===== config.mk =====
export PLATFORM = ihp-sg13g2
export DESIGN_NAME = shift8_tx
export DESIGN_NICKNAME = d
export VERILOG_FILES = /design/src/rtl/shift8_tx.sv
export SDC_FILE = /design/constraint.sdc
export NUM_CORES = 1
export LEC_CHECK = 0
export BUFFER_PORTS_ARGS = -buffer_cell sg13g2_buf_4
export CORE_MARGIN = 30
export CORE_UTILIZATION = 35
export DETAILED_ROUTE_END_ITERATION = 10
export PLACE_DENSITY_LB_ADDON = 0.15
export REMOVE_ABC_BUFFERS = 1
export SLEW_MARGIN = 30
export SYNTH_ARGS = -nofsm -noshare
export SYNTH_HDL_FRONTEND = slang
export SYNTH_SLANG_ARGS = --single-unit

===== constraint.sdc =====
create_clock -name clk -period 2.3 [get_ports clk]
set_input_delay 0.23 -clock clk [delete_from_list [all_inputs] [get_ports clk]]
set_output_delay 0.23 -clock clk [all_outputs]
set_load 0.01 [all_outputs]

===== src/rtl/shift8_tx.sv =====
// MSB-first serializer with SPI mode 0 style sck and full-duplex capture.
// Bits go out on sdo while sdi is shifted into the LSB of the same register.
module shift8_tx #(
    parameter int WIDTH = 8,
    parameter int DIV   = 2
) (
    input  logic             clk,
    input  logic             rst_n,
    input  logic [WIDTH-1:0] in,
    input  logic             load,
    input  logic             sdi,
    output logic             sdo,
    output logic             sck,
    output logic             busy,
    output logic             done,
    output logic [WIDTH-1:0] out
);

    localparam int CW = $clog2(WIDTH);
    localparam int DW = (DIV > 1) ? $clog2(DIV) : 1;

    localparam logic [0:0] S_IDLE  = 1'b0;
    localparam logic [0:0] S_SHIFT = 1'b1;

    localparam logic [DW-1:0] DIV_LAST = DW'(DIV - 1);
    localparam logic [CW-1:0] CNT_LAST = CW'(WIDTH - 1);

    logic [0:0]       state_q, state_d;
    logic [WIDTH-1:0] sr_q, sr_d;
    logic [CW-1:0]    cnt_q, cnt_d;
    logic [DW-1:0]    div_q, div_d;
    logic             smp_q, smp_d;
    logic             sdo_q, sdo_d;
    logic             sck_q, sck_d;
    logic             busy_q, busy_d;
    logic             done_q, done_d;
    logic [WIDTH-1:0] out_q, out_d;
    logic [WIDTH-1:0] sr_shift;

    assign sr_shift = {sr_q[WIDTH-2:0], smp_q};

    always_comb begin
        state_d = state_q;
        sr_d    = sr_q;
        cnt_d   = cnt_q;
        div_d   = div_q;
        smp_d   = smp_q;
        sdo_d   = sdo_q;
        sck_d   = sck_q;
        busy_d  = busy_q;
        done_d  = 1'b0;
        out_d   = out_q;
        unique case (state_q)
            S_IDLE: begin
                if (load) begin
                    state_d = S_SHIFT;
                    sr_d    = in;
                    cnt_d   = '0;
                    div_d   = '0;
                    sck_d   = 1'b0;
                    sdo_d   = in[WIDTH-1];
                    busy_d  = 1'b1;
                end
            end
            S_SHIFT: begin
                if (div_q == DIV_LAST) begin
                    div_d = '0;
                    sck_d = ~sck_q;
                    if (!sck_q) begin
                        smp_d = sdi;
                    end else begin
                        // falling edge: shift in the sample, present the next MSB
                        sr_d  = sr_shift;
                        sdo_d = sr_q[WIDTH-2];
                        cnt_d = cnt_q + CW'(1);
                        if (cnt_q == CNT_LAST) begin
                            out_d   = sr_shift;
                            state_d = S_IDLE;
                            busy_d  = 1'b0;
                            done_d  = 1'b1;
                            sdo_d   = 1'b0;
                            cnt_d   = '0;
                        end
                    end
                end else begin
                    div_d = div_q + DW'(1);
                end
            end
            default: begin
                state_d = S_IDLE;
            end
        endcase
    end

    always_ff @(posedge clk or negedge rst_n) begin
        if (!rst_n) begin
            state_q <= S_IDLE;
            sr_q    <= '0;
            cnt_q   <= '0;
            div_q   <= '0;
            smp_q   <= 1'b0;
            sdo_q   <= 1'b0;
            sck_q   <= 1'b0;
            busy_q  <= 1'b0;
            done_q  <= 1'b0;
            out_q   <= '0;
        end else begin
            state_q <= state_d;
            sr_q    <= sr_d;
            cnt_q   <= cnt_d;
            div_q   <= div_d;
            smp_q   <= smp_d;
            sdo_q   <= sdo_d;
            sck_q   <= sck_d;
            busy_q  <= busy_d;
            done_q  <= done_d;
            out_q   <= out_d;
        end
    end

    assign sdo  = sdo_q;
    assign sck  = sck_q;
    assign busy = busy_q;
    assign done = done_q;
    assign out  = out_q;

endmodule


== Yosys cells after proc, flatten, opt, wreduce, memory -nomap -nowiden ==
Index checks and enable logic that the tools add are counted.
Word-level totals
  register bits after elaboration: 25
  input bits: 12
  output and inout bits: 12
  logic and storage cells: 57
Cells by class
  add/sub/neg operators: 2
  equal/unequal tests: 5
  mux-type cells: 33
  bitwise logic cells: 2
  reduce and logical (&&, ||, !) cells: 5
Operators by type and width (count)
  $mux W7: 3
  $mux W1: 19
  $pmux W7 S2: 1
  $mux W3: 4
  $pmux W1 S2: 5
  $reduce_and A4 Y1: 2
  $ne A2 B1 Y1 const B: 3
  $pmux W3 S2: 1
  $reduce_and A3 Y1: 2
  $add A3 B1 Y3 const B: 1
  $eq A3 B3 Y1 const B: 1
  $ne A2 B2 Y1 const B: 1
  $not A1 Y1: 2
  $reduce_and A2 Y1: 1
  $add A1 B1 Y1 const B: 1

== Logic depth before layout (Yosys ltp) ==
Gate-level depths: netlist of the first run.
  depth after elaboration: 5
  gate-level depth with buffers: 5
  mapped depth without buffers: 3

== Worst setup path before layout of the first run ==
OpenSTA, ideal clock, no wires.
  kind: register to register
  from: register sck_q, in the netlist sck
  to: register out_q[0], in the netlist out[0]
  arrival: 0.769 ns
  data required time: 2.178 ns
  slack: 1.410 ns
  cell stages (with the launch flop): 5
  path buffers: 1
  period minus slack after synthesis: 0.890 ns
  cell sequence: dfrbpq_1 > nand3_1 > nor2_2 > buf_8 > mux2_1
Between the ends
  longest elaborated chain between the ends: 1
Ends and longest elaborated chain
  start: declaration: line 34  | logic sck_q, sck_d;
  start signal: assignment: line 114  | sck_q <= sck_d;
  $reduce_and A4 Y1 (no line)
  end signal: assignment: line 117  | out_q <= out_d;
  end: declaration: line 37  | logic [WIDTH-1:0] out_q, out_d;
Every way passes these cells.
A chain may end at the register's enable or synchronous reset.

== Final worst setup path of the first run ==
  from: register state_q
  to: register out_q[6], in the netlist out[6]
Between the ends
  longest elaborated chain between the ends: 1
Ends and longest elaborated chain
  start: declaration: line 28  | logic [0:0] state_q, state_d;
  start signal: assignment: line 108  | state_q <= state_d;
  $reduce_and A4 Y1 (no line)
Every way passes these cells.

==> out/qor.yml, run 1 <==
status: "completed"
hpwl_um: 2760
finalWirelength_um: 3500
routedWlPerCell_um: 29.4
post_synth_num_cell_types: 19
critPathMaxFanout: 8
cp-end-kind: "register"
reg2reg_from: "state_q$_DFF_PN0_"
setup-tns-final_ns: 0
clkTransAtPathRegs_ns: 0.05
seqPwrFrac: 0.586
hold_violations: 0
ir_worst_vdd_mv: 6.66
via_count: 685
grt_max_degree: 9
r2r_slack_ns: 1.21
dpl_cell_area_sq_um: 2360
combPwrFrac: 0.306
layout_common_cells: "buf_4, mux2_1, dfrbpq_1, buf_1, inv_1"
grtUsageTotal: 0.0276
p_switching_uw: 363
post_cts_resize_count: 0
max_freq_mhz: 920
intPower_mw: 1.27
syn_inst: 84
antenna_left: 0
gr-total-overflow: 0
drv_cap: 0
sw_frac_of_total: 0.222
grt_pass1_wl_um: 5290
timing.rr.end: "out[6]$_DFFE_PN0P_"
start_util: 0.354
cp-start-kind: "register"
hold_path_depth: 2
power_density_nw_per_um2: 668
ys_ff_latch: 25
numCtsBuffers: 5
ys.flop_type: "dfrbpq_1"
via_per_inst: 5.76
die_x_um: 136
root_buffer: "buf_4"
drive_gt1_frac: 0.252
clockBufferDepth: 2
ctsHoldBuffers: 0
rows: 20
syn_avg_cell_area_sq_um: 24.2
cts.sink_count: 25
final_core_util: 0.427
cts_setup_buffers: 0
final_max_slew_viol_count: 0
yosys_warnings: 1
tap_cells: 0
tightest_slew_ns: 0.221
pin_count: 24
fin_crit_ns: 1.09
antenna_found_initial: 0
hold_start: "sdi"
path_class: "register to register"
dieHeight_um: 136
drc: 0
final_area_sq_um: 2450
holdPathEnd: "smp_q$_DFFE_PN0P_"
first_iter_violations: 28
core_sq_um: 5730
final_common_cell: "buf_4"
cts_tree: "built"
htreeDepth: 2
p_clk_frac: 0.108
post-route-period-util: 0.473
hp-class: "primary input to register"
rsz0062_at_grt: "false"
place_congestion: 0.486
die_area_sq_um: 18500
grt_pass1_vias: 787
nNetsFinal: 130
dr.pass1.iters: 3
numPortBuffers: 23
ys_seq_area_frac: 0.603
syn_to_final_growth_pct: 20.5
diodes: 0
skew_ns: 0.00389
drv_fanout: 0
r2r_cells: 4
insertion_delay_ns: 0.19
netlist_area_sq_um: 2030
setup_viol_count_final: 0
cellLeakagePower_nw: 222
relSlewSlack: 0.912
critPathArrivalTime_ns: 1.16
worstPathRequired_ns: 2.38
==> power by group through the flow <==
stage	logic (mW)	clock network [mW]	registers, mW
3_3_place_gp	0.509	0	0.969
4_1_cts	0.516	0.182	0.964
5_1_grt	0.551	0.197	0.977
2_1_floorplan	0.293	0	0.978
6_report	0.500	0.177	0.958
3_5_place_dp	0.510	0	0.972
==> worst max-delay path, cell delays in order (launching register included) <==
cell	delay (ns)
dfrbpq_1	0.26
nand3_1	0.16
nor2_2	0.13
buf_1	0.22
mux2_1	0.20
==> synth_stat cells (2+ instances only) <==
master | count | area (sq um)
nor2_1 | 2 | 14.5
nor2b_1 | 2 | 18.1
xor2_1 | 2 | 29.0
o21ai_1 | 3 | 27.2
nand2_1 | 3 | 21.8
buf_8 | 2 | 47.2
mux2_1 | 25 | 454
a22oi_1 | 2 | 21.7
nand4_1 | 2 | 21.8
inv_1 | 3 | 16.3
xnor2_1 | 2 | 29.0
dfrbpq_1 | 25 | 1220
nand2b_1 | 2 | 18.1
nand3_1 | 3 | 27.2
a21oi_1 | 2 | 18.1
==> area by class of cell <==
| type | instances | area, sq um |
|---|---|---|
| clock buffers | 5 | 72.6 |
| clock inverters | 3 | 16.3 |
| fillers | 337 | 3280 |
| inverters | 3 | 16.3 |
| multi-input cells | 53 | 735 |
| flip-flops and latches | 25 | 1220 |
| repair buffers | 30 | 385 |
==> through the flow <==
| stage | hold slack, ns | std cells | setup WS (ns) | total power, mW |
|---|---|---|---|---|
| 2_1_floorplan | 0.283 | 81 | 1.26 | 1.27 |
| 3_3_place_gp | 0.299 | 111 | 1.26 | 1.48 |
| 3_5_place_dp | 0.291 | 111 | 1.20 | 1.48 |
| 4_1_cts | 0.223 | 119 | 1.19 | 1.66 |
| 5_1_grt | 0.215 | 119 | 1.09 | 1.73 |
| 6_report | 0.226 | 119 | 1.21 | 1.64 |
==> metal layers <==
layer / GRT usage / vias to the layer above / routed length, um
Metal1: - / 384 / -
Metal2: 0.0692 / 301 / 1940
Metal3: 0.0441 / 0 / 1550
Metal4: 0 / 0 / 0
Metal5: 0 / - / 0
==> how the worst max path moves through the flow <==
stage	slack (ns)	depth (start not counted)	start	endpoint
2_1_floorplan	1.26	3	state_q$_DFF_PN0_	out[0]$_DFFE_PN0P_
3_3_place_gp	1.26	4	state_q$_DFF_PN0_	out[6]$_DFFE_PN0P_
5_1_grt	1.09	4	state_q$_DFF_PN0_	out[6]$_DFFE_PN0P_
3_5_place_dp	1.20	4	state_q$_DFF_PN0_	out[3]$_DFFE_PN0P_
4_1_cts	1.19	4	state_q$_DFF_PN0_	out[6]$_DFFE_PN0P_
6_report	1.21	4	state_q$_DFF_PN0_	out[6]$_DFFE_PN0P_
==> state kept, by name (all words and copies together), names as in the netlist <==
signal and cells:
out 8, sr_q 7, cnt_q 3, busy 1, div_q 1, done 1
sck 1, sdo 1, smp_q 1, state_q 1
==> logic make-up after synthesis <==
| family | Yosys count | share of synthesized area |
|---|---|---|
| DFF | 25 | 0.603 |
| buffers and inverters | 6 | 0.0357 |
| muxes | 25 | 0.223 |
| AOI/OAI and AO/OA | 7 | 0.0330 |
| and+or+nand+nor | 17 | 0.0768 |
| xor gates and xnor gates | 4 | 0.0286 |
(Power assumes the default switching activity.)
==> run 2: changes to the inputs <==
==> constraint.sdc (replaced) <==
create_clock -name clk -period 0.9 [get_ports clk]
set_input_delay 0.09 -clock clk [delete_from_list [all_inputs] [get_ports clk]]
set_output_delay 0.09 -clock clk [all_outputs]
set_load 0.01 [all_outputs]
==> out/qor.yml, run 2 (same netlist as run 1, synthesis figures left out) <==
status: "completed"
path_class: "register to register"
critPathArrivalTime_ns: 0.91
rsz0062_at_grt: "true"
dp_slack_ns: 0.0159
nNetsFinal: 140
drv_cap: 0
setup-tns-final_ns: 0
fin_crit_ns: 0.830
via_per_inst: 5.53
finalWirelength_um: 3610
globalRoute.busiestLayer: "Metal2"
numPortBuffers: 23
reg2reg_from: "state_q$_DFF_PN0_"
core_sq_um: 5730
cellLeakagePower_nw: 215
cp-start-kind: "register"
grt_pass1_vias: 816
die_area_sq_um: 18500
relSlewSlack: 0.913
antenna_found_initial: 0
die_x_um: 136
final_area_sq_um: 2540
worstPathRequired_ns: 0.98
tightest_slew_ns: 0.218
hpwl_um: 2880
skew_ns: 0.00173
layout_common_cells: "buf_4, mux2_1, dfrbpq_1, buf_1, inv_1"
dr.pass1.iters: 3
drive_gt1_frac: 0.271
r2r_slack_ns: 0.07
ir_worst_vdd_mv: 7.18
grt_use_metal2: 0.0722
clockBufferDepth: 2
routedWlPerCell_um: 28.0
num-fill-cells: 348
hp-class: "primary input to async pin"
root_buffer: "buf_4"
grtUsageTotal: 0.0284
critPathMaxFanout: 6
first_iter_violations: 21
cts_tree: "built"
cts.sink_count: 25
diodes: 0
insertion_delay_ns: 0.19
p_total_mw: 4.25
syn_to_final_growth_pct: 24.8
r2r_cells: 4
setup_viol_count_final: 0
grt_max_degree: 9
ctsHoldBuffers: 0
tap_cells: 0
start_util: 0.354
largest_register_ffs: 8
grt_use_metal4: 0
power_density_nw_per_um2: 1670
dpl_cell_area_sq_um: 2430
pin_count: 24
timing.rr.end: "out[0]$_DFFE_PN0P_"
cp-end-kind: "register"
via_count: 713
gr-total-overflow: 0
antenna_left: 0
drv_fanout: 0
place_congestion: 0.486
numCtsBuffers: 5
drc: 0
final_max_slew_viol_count: 0
htreeDepth: 2
max_freq_mhz: 1200
dieHeight_um: 136
rows: 20
gr-usage-metal3: 0.0447
clkTransAtPathRegs_ns: 0.05
grt_pass1_wl_um: 5550
layout_setup_ws_ns: 0.0696
post-route-period-util: 0.923
final_common_cell: "buf_4"
hold_violations: 0
## run 2: cell count changes in the layout (fill, tap and decap cells not counted), sizes merged
cell  delta
buf     +10
## run 2: through the flow
step | cells | hold WS (ns) | utilization
2_1_floorplan | 81 | 0.187 | -
3_3_place_gp | 119 | 0.283 | 0.423
3_5_place_dp | 119 | 0.283 | 0.423
4_1_cts | 128 | 0.0779 | 0.440
5_1_grt | 129 | 0.0706 | 0.442
6_report | 129 | 0.0843 | 0.442
## run 2: cell type report
| type | count | area [sq um] | area share |
|---|---|---|---|
| Clock inverter | 3 | 16.3 | 0.00644 |
| Sequential cell | 25 | 1230 | 0.484 |
| Multi-Input combinational cell | 53 | 735 | 0.290 |
| Clock buffer | 5 | 72.6 | 0.0286 |
| Inverter | 3 | 16.3 | 0.00644 |
| Timing Repair Buffer | 40 | 470 | 0.185 |
## run 2: worst max-delay path by stage
| stage | from | endpoint | cells past startpoint |
|---|---|---|---|
| 3_3_place_gp | cnt_q[0]$_DFFE_PN0P_ | out[6]$_DFFE_PN0P_ | 4 |
| 2_1_floorplan | state_q$_DFF_PN0_ | out[0]$_DFFE_PN0P_ | 3 |
| 3_5_place_dp | state_q$_DFF_PN0_ | out[6]$_DFFE_PN0P_ | 4 |
| 5_1_grt | state_q$_DFF_PN0_ | out[2]$_DFFE_PN0P_ | 4 |
| 6_report | state_q$_DFF_PN0_ | out[0]$_DFFE_PN0P_ | 4 |
| 4_1_cts | cnt_q[2]$_DFFE_PN0P_ | out[6]$_DFFE_PN0P_ | 4 |
## run 2: report_power, final
part	switching [mW]	internal, mW
Sequential	0.196	2.22
Combinational	0.509	0.871
Clock	0.233	0.215
Total	0.938	3.31
## run 2: timing repair
action	4_1_cts	5_1_grt
gates cloned	0	0
setup buffers	1	1
pin swaps	1	3
gates resized for setup	0	2
setup endpoints to repair	5	15
## run 2: routing by layer
metal	vias to the layer above	wire, um	part of all wire
Metal1	404	-	-
Metal2	307	2030	0.56
Metal3	2	1570	0.43
Metal5	-	0	0
Metal4	0	10	0.0028
## run 2: critical path: stages, from the launching register on
cell and delay [ns]:
dfrbpq_2 0.21, nand3_1 0.11, nor2_2 0.11, buf_1 0.12
mux2_1 0.17
==> run 3: changes to the inputs <==
--- a/config.mk
+++ b/config.mk
@@ -5,10 +5,12 @@
 export SDC_FILE = /design/constraint.sdc
 export NUM_CORES = 1
 export LEC_CHECK = 0
+export ABC_AREA = 1
 export BUFFER_PORTS_ARGS = -buffer_cell sg13g2_buf_4
 export CORE_MARGIN = 30
 export CORE_UTILIZATION = 35
 export DETAILED_ROUTE_END_ITERATION = 10
+export HOLD_SLACK_MARGIN = 0.15
 export PLACE_DENSITY_LB_ADDON = 0.15
 export REMOVE_ABC_BUFFERS = 1
 export SLEW_MARGIN = 30
==> out/qor.yml, run 3 <==
largest_register_ffs: 8
pin_count: 24
final_common_cell: "buf_4"
place_congestion: 0.470
gr-total-overflow: 0
worstPathRequired_ns: 0.97
numPortBuffers: 23
relSlewSlack: 0.948
tightest_slew_ns: 0.129
routedWlPerCell_um: 21.9
ys_ff_latch: 25
synth_common_cells: "dfrbpq_1, nand2_1, o21ai_1, inv_1, a21oi_1"
dr_wl_metal4_um: 52
antenna_found_initial: 0
tap_cells: 0
dr.pass1.iters: 4
rsz0062_at_grt: "true"
yosysMostFrequentCell: "dfrbpq_1"
final_area_sq_um: 2730
start_util: 0.371
netlist_area_sq_um: 2010
drv_cap: 0
status: "completed"
dr_wl_metal3_um: 1550
die_x_um: 136
antenna_left: 0
synth.largest_area_cell: "dfrbpq_1"
clockBufferDepth: 2
critPathMaxFanout: 8
yosys_warnings: 1
final_max_slew_viol_count: 0
core_sq_um: 5410
hold_violations: 0
syn_avg_cell_area_sq_um: 17.0
cts.sink_count: 25
cellLeakagePower_nw: 184
skew_ns: 0.00134
syn_inst: 118
clkTransAtPathRegs_ns: 0.05
wl_metal2_um: 2210
grt_max_degree: 9
cts_tree: "built"
hpwl_um: 2970
grt_pass1_vias: 992
cp-end-kind: "register"
insertion_delay_ns: 0.19
ir_worst_vdd_mv: 6.55
post_synth_num_cell_types: 15
power_density_nw_per_um2: 1550
layout_common_cells: "buf_4, dfrbpq_1, inv_1, nand2_1, o21ai_1"
ys_seq_area_frac: 0.610
cp-start-kind: "primary input"
post-route-period-util: 0.944
first_iter_violations: 52
routed.top_layer: "Metal4"
setup-tns-final_ns: 0
path_class: "primary input to register"
grt_pass1_wl_um: 5980
nNetsFinal: 185
yosys-top-cells-area: "dfrbpq_1, o21ai_1, nand2_1"
htreeDepth: 2
grtUsageTotal: 0.0304
dpl_cell_area_sq_um: 2400
via_count: 915
fin_crit_ns: 0.849
num-fill-cells: 328
die_area_sq_um: 18400
max_freq_mhz: 1180
diodes: 0
drive_gt1_frac: 0.241
drc: 0
rows: 19
critPathArrivalTime_ns: 0.92
finalWirelength_um: 3810
root_buffer: "buf_4"
drv_fanout: 0
yosysTopAreaCellShare: 0.610
syn_to_final_growth_pct: 35.7
setup_viol_count_final: 0
dieHeight_um: 136
ys.flop_type: "dfrbpq_1"
hp-class: "register to register"
via_per_inst: 5.26
numCtsBuffers: 5
## run 3: changes by cell type after synthesis, sizes merged, moves of 2 or more
| cell | previous run | this run |
|---|---|---|
| a21oi | 2 | 14 |
| a22oi | 2 | 0 |
| inv | 3 | 16 |
| mux2 | 25 | 1 |
| nand2 | 4 | 23 |
| nand4 | 2 | 0 |
| nor2 | 3 | 11 |
| o21ai | 3 | 18 |
| xnor2 | 2 | 0 |
| xor2 | 2 | 0 |
## run 3: what timing repair did
action / in CTS / in global routing
hold buffers: 11 / 0
endpoints found under the hold margin: 13 / 0
endpoints found under the setup margin: 0 / 12
setup buffers: 0 / 3
gates resized for setup: 0 / 8
## run 3: final timing paths
check	from	endpoint	slack [ns]	cells past startpoint
worst max register to register	state_q$_DFF_PN0_	out[0]$_DFFE_PN0P_	0.07	5
max in group asynchronous	rst_n	sr_q[2]$_DFFE_PN0P_	0.23	3
worst min-delay path	out[2]$_DFFE_PN0P_	out[2]$_DFFE_PN0P_	0.30	2
min in group asynchronous	rst_n	out[6]$_DFFE_PN0P_	0.47	2
worst min register to register	out[2]$_DFFE_PN0P_	out[2]$_DFFE_PN0P_	0.30	2
worst max-delay path	load	sr_q[0]$_DFFE_PN0P_	0.05	6
## run 3: where the power goes
group          internal (mW)  switching, mW  total (mW)
sequential              2.20          0.171        2.37
combinational          0.717          0.687        1.40
clock                  0.215          0.236       0.452
## run 3: final cells by class
cell class,count,area (sq um),area share
clock buffer,5,72.6,0.0266
sequential,25,1220,0.449
inverter,16,87.1,0.0320
clock inverter,3,16.3,0.00599
multi-input combinational,73,631,0.232
timing repair buffer,52,693,0.254
## run 3: cell families after synthesis
family          after synthesis  synth area share
compound gates               32             0.145
mux                           1           0.00903
buf+inv                      20            0.0777
simple gates                 40             0.159
flops                        25             0.610
## run 3: metrics by stage
step	setup slack, ns	hold slack, ns	std cells	total power [mW]	utilization
finish	0.0505	0.295	174	4.23	0.504
global route	-0.0147	0.309	174	4.51	0.504
CTS	0.0130	0.302	171	4.18	0.492
detailed placement	0.0144	0.278	152	3.69	0.443
global placement	0.0771	0.280	152	3.67	0.443
floorplan	-0.110	0.187	114	3.05	-
## run 3: metal layers
metal,track usage,vias to the layer above
Metal1,-,513
Metal2,0.0810,393
Metal3,0.0446,9
Metal4,0,0
Metal5,0,-
## run 3: critical path, cell delays in order
cell	delay (ns)
dlygate4sd3_1	0.36
buf_4	0.08
nand2_1	0.05
nand2_2	0.13
buf_8	0.12
o21ai_1	0.08
